<file path="src/rtl/rom_port_arbiter.sv">
// rom_port_arbiter: shares the single-read-port code ROM between instruction fetch and data load
module rom_port_arbiter #(
    parameter int ROM_LAT    = 1,
    parameter int STARVE_MAX = 4
) (
    input  logic        clk,
    input  logic        reset,
    input  logic        i_req,
    input  logic [31:0] i_addr,
    output logic        i_gnt,
    output logic        i_rvalid,
    output logic [31:0] i_rdata,
    output logic        i_err,
    input  logic        d_req,
    input  logic [31:0] d_addr,
    output logic        d_gnt,
    output logic        d_rvalid,
    output logic [31:0] d_rdata,
    output logic        d_err,
    output logic [31:0] rom_addr,
    output logic        rom_cs,
    input  logic [31:0] rom_data
);
    localparam int SW = STARVE_MAX > 0 ? $clog2(STARVE_MAX + 1) : 1;
    localparam int LW = $clog2(ROM_LAT + 1);
    typedef enum logic [1:0] {IDLE, ISSUE, WAIT, RESP} state_t;
    state_t        state;
    logic [SW-1:0] starve_cnt;
    logic [LW-1:0] wait_cnt;
    logic          owner;
    logic          force_i;
    logic          d_win;
    logic          grant;
    logic          mis;
    logic          done;
    logic          resp_d;
    logic [31:0]   g_addr;
    // Fetch overrides data priority only once it has lost STARVE_MAX arbitrations in a row
    always_comb begin
        force_i = STARVE_MAX != 0 && starve_cnt == SW'(STARVE_MAX) && i_req;
        d_win   = d_req && !force_i;
        i_gnt   = state == IDLE && !reset && i_req && !d_win;
        d_gnt   = state == IDLE && !reset && d_win;
        grant   = i_gnt || d_gnt;
        g_addr  = d_gnt ? d_addr : i_addr;
        mis     = grant && g_addr[1:0] != 2'b00;
        done    = state == WAIT && wait_cnt == '0;
        resp_d  = mis ? d_gnt : owner;
    end
    always_ff @(posedge clk or posedge reset) begin
        if (reset) begin
            state      <= IDLE;
            starve_cnt <= '0;
            wait_cnt   <= '0;
            owner      <= 1'b0;
            rom_addr   <= '0;
            rom_cs     <= 1'b0;
            i_rvalid   <= 1'b0;
            i_rdata    <= '0;
            i_err      <= 1'b0;
            d_rvalid   <= 1'b0;
            d_rdata    <= '0;
            d_err      <= 1'b0;
        end else begin
            rom_cs   <= 1'b0;
            i_rvalid <= 1'b0;
            d_rvalid <= 1'b0;
            if (!i_req || i_gnt)
                starve_cnt <= '0;
            else if (d_gnt && starve_cnt != SW'(STARVE_MAX))
                starve_cnt <= starve_cnt + 1'b1;
            // Misaligned accesses answer straight from the grant, never touching the ROM
            if (mis || done) begin
                if (resp_d) begin
                    d_rvalid <= 1'b1;
                    d_rdata  <= mis ? '0 : rom_data;
                    d_err    <= mis;
                end else begin
                    i_rvalid <= 1'b1;
                    i_rdata  <= mis ? '0 : rom_data;
                    i_err    <= mis;
                end
            end
            case (state)
                IDLE: if (grant) begin
                    owner <= d_gnt;
                    if (mis) begin
                        state <= RESP;
                    end else begin
                        state    <= ISSUE;
                        rom_addr <= g_addr;
                        rom_cs   <= 1'b1;
                    end
                end
                ISSUE: begin
                    state    <= WAIT;
                    wait_cnt <= LW'(ROM_LAT - 1);
                end
                WAIT: if (done) state <= RESP; else wait_cnt <= wait_cnt - 1'b1;
                RESP: state <= IDLE;
                default: state <= IDLE;
            endcase
        end
    end
endmodule

</file>
<file path="config.mk">
export PLATFORM = asap7
export DESIGN_NAME = rom_port_arbiter
export DESIGN_NICKNAME = d
export VERILOG_FILES = /design/src/rtl/rom_port_arbiter.sv
export SDC_FILE = /design/constraint.sdc
export NUM_CORES = 1
export LEC_CHECK = 0
export BUFFER_PORTS_ARGS = -buffer_cell BUFx2_ASAP7_75t_R
export CAP_MARGIN = 20
export CORE_ASPECT_RATIO = 0.75
export CORE_MARGIN = 1
export CORE_UTILIZATION = 52
export CORNER = BC
export CTS_CLUSTER_DIAMETER = 5
export DETAILED_ROUTE_END_ITERATION = 10
export GPL_TIMING_DRIVEN = 1
export PLACE_DENSITY = 0.83
export SETUP_SLACK_MARGIN = 10.0
export SLEW_MARGIN = 20
export SYNTH_ARGS = -nofsm -noshare
export SYNTH_HDL_FRONTEND = slang
export SYNTH_SLANG_ARGS = --single-unit
</file>
<file path="constraint.sdc">
# times in ps, capacitances in fF
create_clock -name clk -period 550 [get_ports clk]
set_input_delay 165 -clock clk [delete_from_list [all_inputs] [get_ports clk]]
set_output_delay 165 -clock clk [all_outputs]
set_load 3 [all_outputs]
</file>
Word-level counts from Yosys, hierarchy flattened
Cells that the tools add are included.
{"block": "word_totals", "ram_bits": 0, "mem_count": 0, "register_bits": 108, "mem_bits_ro": 0, "in_bits": 100, "latch_bits": 0}
{"block": "op_classes", "shifts": 0, "addsub": 2, "n_mux": 18, "reduce_logical": 26, "n_eq_ne": 8, "order_cmp": 0, "bitwise_logic": 3, "n_div": 0, "n_mul": 0}
{"cell": "2-to-1 mux 32 bit", "count": 2}
{"cell": "AND reduction 2 bit", "count": 5}
{"cell": "logical AND 1 bit", "count": 9}
{"cell": "2-to-1 mux 1 bit", "count": 9}
{"cell": "case mux 2 bit (4 select lines)", "count": 1}
{"cell": "2-to-1 mux 2 bit", "count": 3}
{"cell": "2-to-1 mux 3 bit", "count": 2}
{"cell": "!= test 2 bit (second input constant)", "count": 3}
{"cell": "nonzero test 2 bit", "count": 3}
{"cell": "equality test 2 bit (second input constant)", "count": 2}
{"cell": "zero test 1 bit", "count": 4}
{"cell": "adder 3 x 1 -> 3 bit (second input constant)", "count": 1}
{"cell": "equality test 3 bit (second input constant)", "count": 1}
{"cell": "logical OR 1 bit", "count": 3}
{"cell": "!= test 3 bit (second input constant)", "count": 1}
{"cell": "NOT 1 bit", "count": 3}
{"cell": "AND reduction 3 bit", "count": 1}
{"cell": "equality test 2 x 1 -> 1 bit (second input constant)", "count": 1}
{"cell": "zero test 2 bit", "count": 1}
{"cell": "case mux 1 bit (2 select lines)", "count": 1}
{"cell": "subtractor 1 bit (second input constant)", "count": 1}

Longest topological paths before layout
Gate-level depths: netlist (run 1).
{"block": "depth", "word_depth": 11, "ltp_mapped": 8, "depth_no_buf": 6}

Worst setup path before layout (run 1)
Ideal clock, no wire load.
{"block": "synth_timing", "kind": "input -> output", "from": "in reset", "to": "out i_gnt", "arrival_ps": 372.9, "cell_stages": 5, "setup_slack_ps": 12.1, "required_time_ps": 385.0, "n_path_buf": 2, "cell_sequence": "INVx2 > AND3x1 > BUFx2 > AND3x1 > BUFx2"}
{"block": "synth_between", "elab_chain_cells": 4}
{"item": "from (decl)", "line": "7", "text": "input logic reset,"}
{"item": "zero test 1 bit (no source line)"}
{"item": "logical AND 1 bit (3 in a row)", "line": "42", "text": "i_gnt = state == IDLE && !reset && i_req && !d_win;"}
{"item": "to (decl)", "line": "10", "text": "output logic i_gnt,"}
No other way between the ends.

Worst setup path in the final report (run 1)
Ends and elaborated chain as after synthesis.

==> impl_metrics.csv, run 1 <==
group,metric,value,unit
floorplanning,ios,203,
sta,timing.fmax,2310,MHz
routing,ant_nets,0,
sta,worst_pin_slew,169,ps
cts,cts_hold_buf,0,
sta,finalSetupViolCount,0,
pwr,p_leak,38.5,nW
cts,cts_tree,"done",
routing,m3_wirelength,852,um
finish,fillers,712,
finish,drive_gt1_frac,0.347,
sta,post-route-min-period,432,ps
cts,clockBufferDepth,2,
cts,numCtsBuffers,9,
sta,hold_viol,0,
sta,rsz0062_at_grt,"false",
sta,finalClockSkew,3.88,ps
cts,cts_setup_buffers,0,
global_route,grt_usage,0.108,
synth,synth_common_cells,"111 x INVx1, 108 x DFFASRHQNx1, 65 x AO32x1",
global_route,grt_max_degree,110,
finish,stdcell_area,95.4,um2
synth,syn_avg_cell_area,0.150,um2
pwr,combinationalPowerShare,0.510,
sta,slew_viol_final,0,
critical_path,crit_chain,"BUFx2 > INVx2 > AND3x1 > AND3x1 > BUFx2",
placed_design,post-dp-hpwl,1.27,mm
global_route,overflow,0,
sta,layout_setup_ws,118,ps
routing,drc,0,
finish,n_antenna_cell,0,
critical_path,critical_path_class,"in2out",
routing,totalWireLength,1.75,mm
floorplanning,rows,38,
placed_design,dp_slack,120,ps
flow_run,cap_violations,0,
routing,dr_wl_m4,284,um
critical_path,start_kind,"primary input",
synth,yosys-top-cells-area,"DFFASRHQNx1 55%, AO32x1 10%, INVx1 6.5%",
pwr,pwr-share-seq,0.375,
sta,tns,0,ps
synth,yosysUniqueCellTypes,31,
synth,synthArstFlopShare,1.00,
critical_path,end_kind,"output port",
floorplanning,coreArea,141,um2
outcome,outcome,"completed",
floorplanning,initial_core_util,0.527,
floorplanning,die_h,12.4,um
synth,synth_area,74.5,um2
pwr,pwr-share-clk,0.115,
routing,viasPerCell,7.17,
synth,yosysSeqAreaShare,0.550,
cts,htreeDepth,3,
global_route,grt_pass1_wl,2.72,mm
finish,nets,878,
cts,cts-root-buf,"BUFx4",
placed_design,io_buffers,202,
sta,timing.final.crit_share,0.785,
placed_design,gp_congestion,0.580,
floorplanning,die_area,196,um2
synth,syn_inst,496,
pwr,powerDensity,14800,nW/um2
pwr,peakVddDrop,3410,uV
sta,holdWs,38.6,ps
routing,dr.first_iter.drc_count,240,
synth,synth_most_common_cell,"INVx1",
floorplanning,die_w,15.8,um
pwr,internal-power,841,uW
critical_path,cp_slowest_cell,"AND3x1",
finish,area_growth_syn_to_layout,28.1,%
synth,synth_top_area_share,0.550,
synth,synth_top_area_cell,"DFFASRHQNx1",
sta,slew_headroom,0.472,
synth,yosysWarningCount,1,
cts,clkTransAtPathRegs,24,ps
finish,final_core_utilization,0.675,
routing,vias,6158,
placed_design,dpl_cell_area,93.5,um2
critical_path,cp.arrival,267,ps
cts,clock-sinks,108,
routing,avgRoutedWirePerCell,2.03,um
pwr,power.switching,569,uW
pwr,swShare,0.404,
critical_path,worstPathRequired,385,ps
synth,yosys_register_bits,108,
global_route,grt_pass1_vias,5844,
synth,synthFlopType,"DFFASRHQNx1",
critical_path,cpPeakStageDelay,31,ps
min_path,worstHoldPathType,"reg2reg",
critical_path,cp_max_fo,4,
cts,clk_latency,50,ps
routing,wl_m2,489,um
cts,cts_resized,0,
routing,dr.pass1.iters,4,
-- layout make-up --
cell class,count,area (um2),share of cell area
tap,76,2.22,0.0232
sequential,108,40.9,0.429
clock buffer,10,1.15,0.0121
clock inverter,6,0.758,0.00795
timing repair buffer,211,15.7,0.165
inverter,113,4.99,0.0523
tie,108,4.72,0.0495
multi-input combinational,227,24.9,0.261
-- state kept, by name, summed over array words and instances (netlist names) --
register,flops
rom_addr,32
d_err,1
state,2
d_rvalid,1
d_rdata,32
wait_cnt,1
i_err,1
i_rvalid,1
owner,1
starve_cnt,3
i_rdata,32
rom_cs,1
-- per-stage QoR --
step,instances,total power [mW]
2_1_floorplan,603,1.06
3_3_place_gp,842,1.25
3_5_place_dp,843,1.26
4_1_cts,859,1.41
5_1_grt,859,1.46
6_report,859,1.41
-- worst max-delay path, delay by kind of cell --
kind	cells	cell delay, ps
buf+inv	3	40
simple gates	2	60
-- worst paths after layout --
| path | from | endpoint | slack, ps | depth (start not counted) |
|---|---|---|---|---|
| max reg2reg | starve_cnt[0] | rom_addr[7] | 243 | 8 |
| min | i_err | i_err | 39 | 1 |
| max | reset | i_gnt | 118 | 5 |
| max in group asynchronous | reset | d_rdata[0] | 354 | 3 |
| min reg2reg | i_err | i_err | 39 | 1 |
| min in group asynchronous | reset | wait_cnt | 141 | 3 |
-- kinds of logic (layout without fill, tap and decap cells) --
family                    after synthesis  in the layout  synth area share
buffers and inverters                 160            340             0.115
AOI/OAI and AO/OA                     170            170             0.264
other                                   1            108          0.000587
DFF                                   108            108             0.550
xor gates and xnor gates                2              2           0.00431
and+or+nand+nor                        55             55            0.0658
-- power by group through the flow --
stage | registers (mW) | clock network [mW] | logic, mW
final | 0.529 | 0.162 | 0.719
after global routing | 0.535 | 0.172 | 0.750
after CTS | 0.529 | 0.164 | 0.720
after detailed placement | 0.539 | 0 | 0.718
after global placement | 0.537 | 0 | 0.709
after floorplan | 0.534 | 0 | 0.529
-- layer usage --
metal,vias up,track usage,part of all wire
M5,0,0.0444,0.069
M7,-,0,0
M3,641,0.217,0.49
M6,0,0,0
M2,3162,0.224,0.28
M4,160,0.0498,0.16
M1,2195,-,-
-- layout by cell type, fill, tap and decap left out, drive strengths merged, types with 8 or more instances in the layout --
cell type / n
TIEHI: 108
INV: 118
AO32: 65
AO21: 31
BUF: 221
NAND2: 8
OA21: 32
AO221: 31
OR3: 33
DFFASRHQN: 108
(Power assumes the default switching activity.)
==> inputs of run 2 (changes only) <==
clock period = 400 ps   (was 550 ps; I/O delays follow)
==> run 2 against run 1 <==
Die area unchanged. Highest routed layer unchanged. Clock-buffer cell count increased by 3. First-iteration DRC count increased by 13%. Clock skew decreased by 0.32 ps. Power increased by 39%. Design area increased by 0.14%.
==> impl_metrics.csv, run 2 (synthesis gave the netlist of run 1 again) <==
group,metric,value,unit
critical_path,cp.arrival,226,ps
pwr,fin_total_pwr,1.96,mW
pwr,pwr-share-seq,0.372,
finish,most-common-layout-cells,"203 x BUFx2, 111 x INVx1, 108 x DFFASRHQNx1, 108 x TIEHIx1, 65 x AO32x1",
cts,clock-sinks,108,
floorplanning,die_area,196,um2
global_route,grt_pass1_vias,5947,
sta,slew_viol_final,0,
placed_design,gp_congestion,0.563,
routing,viasPerCell,7.30,
critical_path,cp_max_fo,5,
critical_path,critical_path_class,"in2out",
flow_run,cap_violations,0,
placed_design,dpl_cell_area,93.6,um2
placed_design,io_buffers,202,
sta,tns,0,ps
floorplanning,ios,203,
sta,worst_pin_slew,171,ps
pwr,p_leak,38.8,nW
cts,clkTransAtPathRegs,22,ps
pwr,internal-power,1.18,mW
cts,cts_resized,0,
routing,dr_wl_m4,277,um
finish,final_common_cell,"BUFx2",
cts,cts-root-buf,"BUFx4",
finish,reg.largest.list,"d_rdata: 32 flops, i_rdata: 32 flops, rom_addr: 32 flops",
sta,finalSetupViolCount,0,
pwr,pwr-share-clk,0.123,
pwr,peakVddDrop,4790,uV
routing,vias,6286,
pwr,combinationalPowerShare,0.505,
finish,n_antenna_cell,0,
outcome,outcome,"completed",
sta,slew_headroom,0.466,
finish,fillers,724,
critical_path,end_kind,"output port",
min_path,worstHoldPathType,"reg2reg",
routing,m3_wirelength,862,um
global_route,grt_pass1_wl,2.77,mm
floorplanning,coreArea,141,um2
finish,nets,880,
finish,stdcell_area,95.5,um2
cts,clk_latency,49,ps
sta,finalClockSkew,3.56,ps
floorplanning,initial_core_util,0.527,
routing,totalWireLength,1.77,mm
global_route,grt_max_degree,110,
floorplanning,die_w,15.8,um
finish,drive_gt1_frac,0.349,
floorplanning,die_h,12.4,um
cts,numCtsBuffers,9,
cts,htreeDepth,3,
sta,hold_viol,0,
finish,area_growth_syn_to_layout,28.2,%
routing,drc,0,
routing,dr.pass1.iters,5,
global_route,overflow,0,
routing,dr.first_iter.drc_count,272,
sta,rsz0062_at_grt,"false",
pwr,power.switching,775,uW
finish,regArea,40.9,um2
finish,multi_input_area,24.9,um2
routing,wl_m2,514,um
pwr,powerDensity,20500,nW/um2
placed_design,post-dp-hpwl,1.29,mm
sta,post-route-min-period,346,ps
global_route,grt_usage,0.108,
critical_path,worstPathRequired,280,ps
cts,clockBufferDepth,2,
routing,avgRoutedWirePerCell,2.05,um
cts,cts_tree,"done",
cts,cts_setup_buffers,0,
routing,ant_nets,0,
cts,cts_hold_buf,0,
critical_path,start_kind,"primary input",
pwr,swShare,0.395,
floorplanning,rows,38,
routing,dr.max_layer_used,"M5",
sta,timing.fmax,2890,MHz
sta,timing.final.crit_share,0.865,
## run 2: area by class of cell
| type | count | share of cell area |
|---|---|---|
| clock inverter | 3 | 0.00305 |
| inverter | 113 | 0.0525 |
| clock buffer | 13 | 0.0171 |
| tap | 76 | 0.0232 |
| sequential | 108 | 0.429 |
| multi-input combinational | 227 | 0.261 |
| tie | 108 | 0.0495 |
| timing repair buffer | 213 | 0.165 |
## run 2: power by group through the flow
stage,clock (mW),combinational (mW),sequential [mW]
CTS,0.244,0.993,0.729
global route,0.255,1.03,0.736
global placement,0,0.977,0.739
floorplan,0,0.728,0.733
detailed placement,0,0.989,0.742
finish,0.241,0.990,0.729
## run 2: worst max-delay path, stage by stage
cell and delay (ps):
BUFx2 15, INVx4 6, AND3x1 32, AND3x1 30, BUFx2 21
## run 2: stage by stage
| stage | utilization | instances | worst slack, ps | hold WS (ps) |
|---|---|---|---|---|
| 6_report | 0.676 | 861 | 54.1 | 38.7 |
| 5_1_grt | 0.676 | 861 | 51.7 | 39.7 |
| 4_1_cts | 0.676 | 861 | 54.4 | 38.7 |
| 3_5_place_dp | 0.663 | 845 | 54.7 | 38.6 |
| 3_3_place_gp | 0.663 | 845 | 57.0 | 38.0 |
| 2_1_floorplan | - | 603 | 13.7 | 37.0 |
## run 2: metal layers
metal | track usage | vias to the layer above
M1 | - | 2199
M2 | 0.233 | 3250
M3 | 0.218 | 677
M4 | 0.0405 | 160
M5 | 0.0384 | 0
M6 | 0 | 0
M7 | 0 | -
## run 2: path summary, 6_finish.rpt
kind	start	to	slack (ps)	cells past startpoint
max in group asynchronous	reset	rom_addr[5]	249	3
min	i_err	i_err	39	1
max reg2reg	starve_cnt[0]	rom_addr[3]	133	7
min in group asynchronous	reset	rom_addr[14]	96	3
min reg2reg	i_err	i_err	39	1
max	reset	i_gnt	54	5
==> inputs of run 3 (changes only) <==
CORE_UTILIZATION = 25   (was 52)
PLACE_DENSITY = unset   (was 0.83)
==> run 3 against run 2 <==
First-iteration DRC count decreased by 35%. Critical path depth unchanged. Largest cell class unchanged. Utilization decreased by 35 points. Hold slack about the same. Design area increased by 0.70%. Largest power group unchanged. Clock skew increased by 0.65 ps. Sequential power decreased by 0.7%. Via count decreased by 2.4%. Sequential share of layout area decreased by 0.30 points. Combinational power about the same. Die area increased by 90%. Power decreased by 0.43%.
==> impl_metrics.csv, run 3 (synthesis gave the netlist of run 1 again) <==
group,metric,value,unit
routing,dr.pass1.iters,4,
pwr,peakVddDrop,3480,uV
sta,tns,0,ps
routing,dr.first_iter.drc_count,178,
cts,cts-root-buf,"BUFx4",
finish,most-common-layout-cells,"203 x BUFx2, 111 x INVx1, 108 x DFFASRHQNx1, 108 x TIEHIx1, 65 x AO32x1",
flow_run,cap_violations,0,
pwr,fin_total_pwr,1.95,mW
cts,clk_latency,51,ps
floorplanning,rows,55,
cts,cts_hold_buf,0,
finish,reg.largest.list,"d_rdata: 32 flops, i_rdata: 32 flops, rom_addr: 32 flops",
floorplanning,initial_core_util,0.252,
critical_path,start_kind,"primary input",
global_route,overflow,0,
critical_path,cp_max_fo,7,
floorplanning,die_w,21.9,um
finish,final_cells,892,
placed_design,gp_congestion,0.530,
global_route,busiest_layer,"M2",
routing,vias,6137,
cts,cts_setup_buffers,0,
global_route,grt_pass1_wl,3.10,mm
placed_design,placed_cells,879,
outcome,outcome,"completed",
min_path,worstHoldPathType,"reg2reg",
sta,worst_pin_slew,203,ps
floorplanning,die_area,372,um2
placed_design,post-dp-hpwl,1.44,mm
min_path,min_path_cells,1,
pwr,powerDensity,20300,nW/um2
global_route,grt_usage,0.0667,
sta,post-route-min-period,353,ps
finish,area_growth_syn_to_layout,29.1,%
sta,finalSetupViolCount,0,
cts,clkTransAtPathRegs,22,ps
routing,drc,0,
cts,cts_tree,"done",
floorplanning,coreArea,295,um2
sta,timing.final.crit_share,0.882,
sta,slew_viol_final,0,
cts,clockBufferDepth,2,
routing,totalWireLength,2.06,mm
sta,finalClockSkew,4.21,ps
sta,rsz0062_at_grt,"false",
cts,clock-sinks,108,
sta,hold_viol,0,
critical_path,cp.arrival,233,ps
global_route,grt_max_degree,109,
cts,numCtsBuffers,9,
pwr,p_leak,38.6,nW
finish,fillers,1462,
critical_path,worstPathRequired,280,ps
finish,final_common_cell,"BUFx2",
placed_design,io_buffers,202,
floorplanning,ios,203,
routing,viasPerCell,6.88,
critical_path,critical_path_class,"in2out",
cts,htreeDepth,3,
critical_path,end_kind,"output port",
cts,cts_resized,0,
sta,timing.fmax,2840,MHz
finish,drive_gt1_frac,0.347,
global_route,use_m3,0.115,
global_route,grt_pass1_vias,5602,
routing,ant_nets,0,
critical_path,rr_worst_depth,7,
routing,avgRoutedWirePerCell,2.31,um
global_route,grtUsagem4,0.0311,
sta,slew_headroom,0.366,
finish,nets,880,
floorplanning,die_h,16.9,um
finish,n_antenna_cell,0,
global_route,groute.layer.m2.usage,0.159,
==> run 3: through the flow <==
stage	instance area, um2	worst slack, ps	util	hold WS [ps]
after floorplan	79.2	13.7	-	37.0
after global placement	94.7	49.0	0.321	38.7
final	96.2	47.3	0.326	38.7
after global routing	96.2	42.6	0.326	41.5
after CTS	96.2	46.8	0.326	39.4
after detailed placement	94.7	47.0	0.321	39.2
==> run 3: cell type report <==
cell class	count	area [um2]	area share
sequential	108	40.9	0.426
tap	110	3.21	0.0333
multi-input combinational	227	24.9	0.259
timing repair buffer	213	15.9	0.165
clock buffer	12	1.46	0.0152
tie	108	4.72	0.0491
inverter	113	5.02	0.0521
clock inverter	1	0.0875	0.000909
==> run 3: worst paths after layout <==
kind                                    start            to  slack [ps]
worst min-delay path                    i_err         i_err          39
worst max-delay path                    reset         i_gnt          47
worst max register to register  starve_cnt[0]  rom_addr[25]         114
max in group asynchronous               reset  rom_addr[25]         232
min in group asynchronous               reset  rom_addr[15]         100
worst min register to register          i_err         i_err          39
==> run 3: worst max-delay path: stages <==
cell and delay (ps):
BUFx2 15, INVx4 7, AND3x1 36, AND3x1 30, BUFx2 20
==> run 3: metal layers <==
| layer | share of wire | wire, um |
|---|---|---|
| M2 | 0.40 | 826 |
| M3 | 0.42 | 875 |
| M4 | 0.11 | 232 |
| M5 | 0.063 | 130 |
| M6 | 0 | 0 |
| M7 | 0 | 0 |
==> run 3: where the power goes <==
part | internal (mW) | switching [mW] | total [mW]
logic | 0.419 | 0.586 | 1.01
registers | 0.662 | 0.0621 | 0.724
clock network | 0.0925 | 0.129 | 0.221
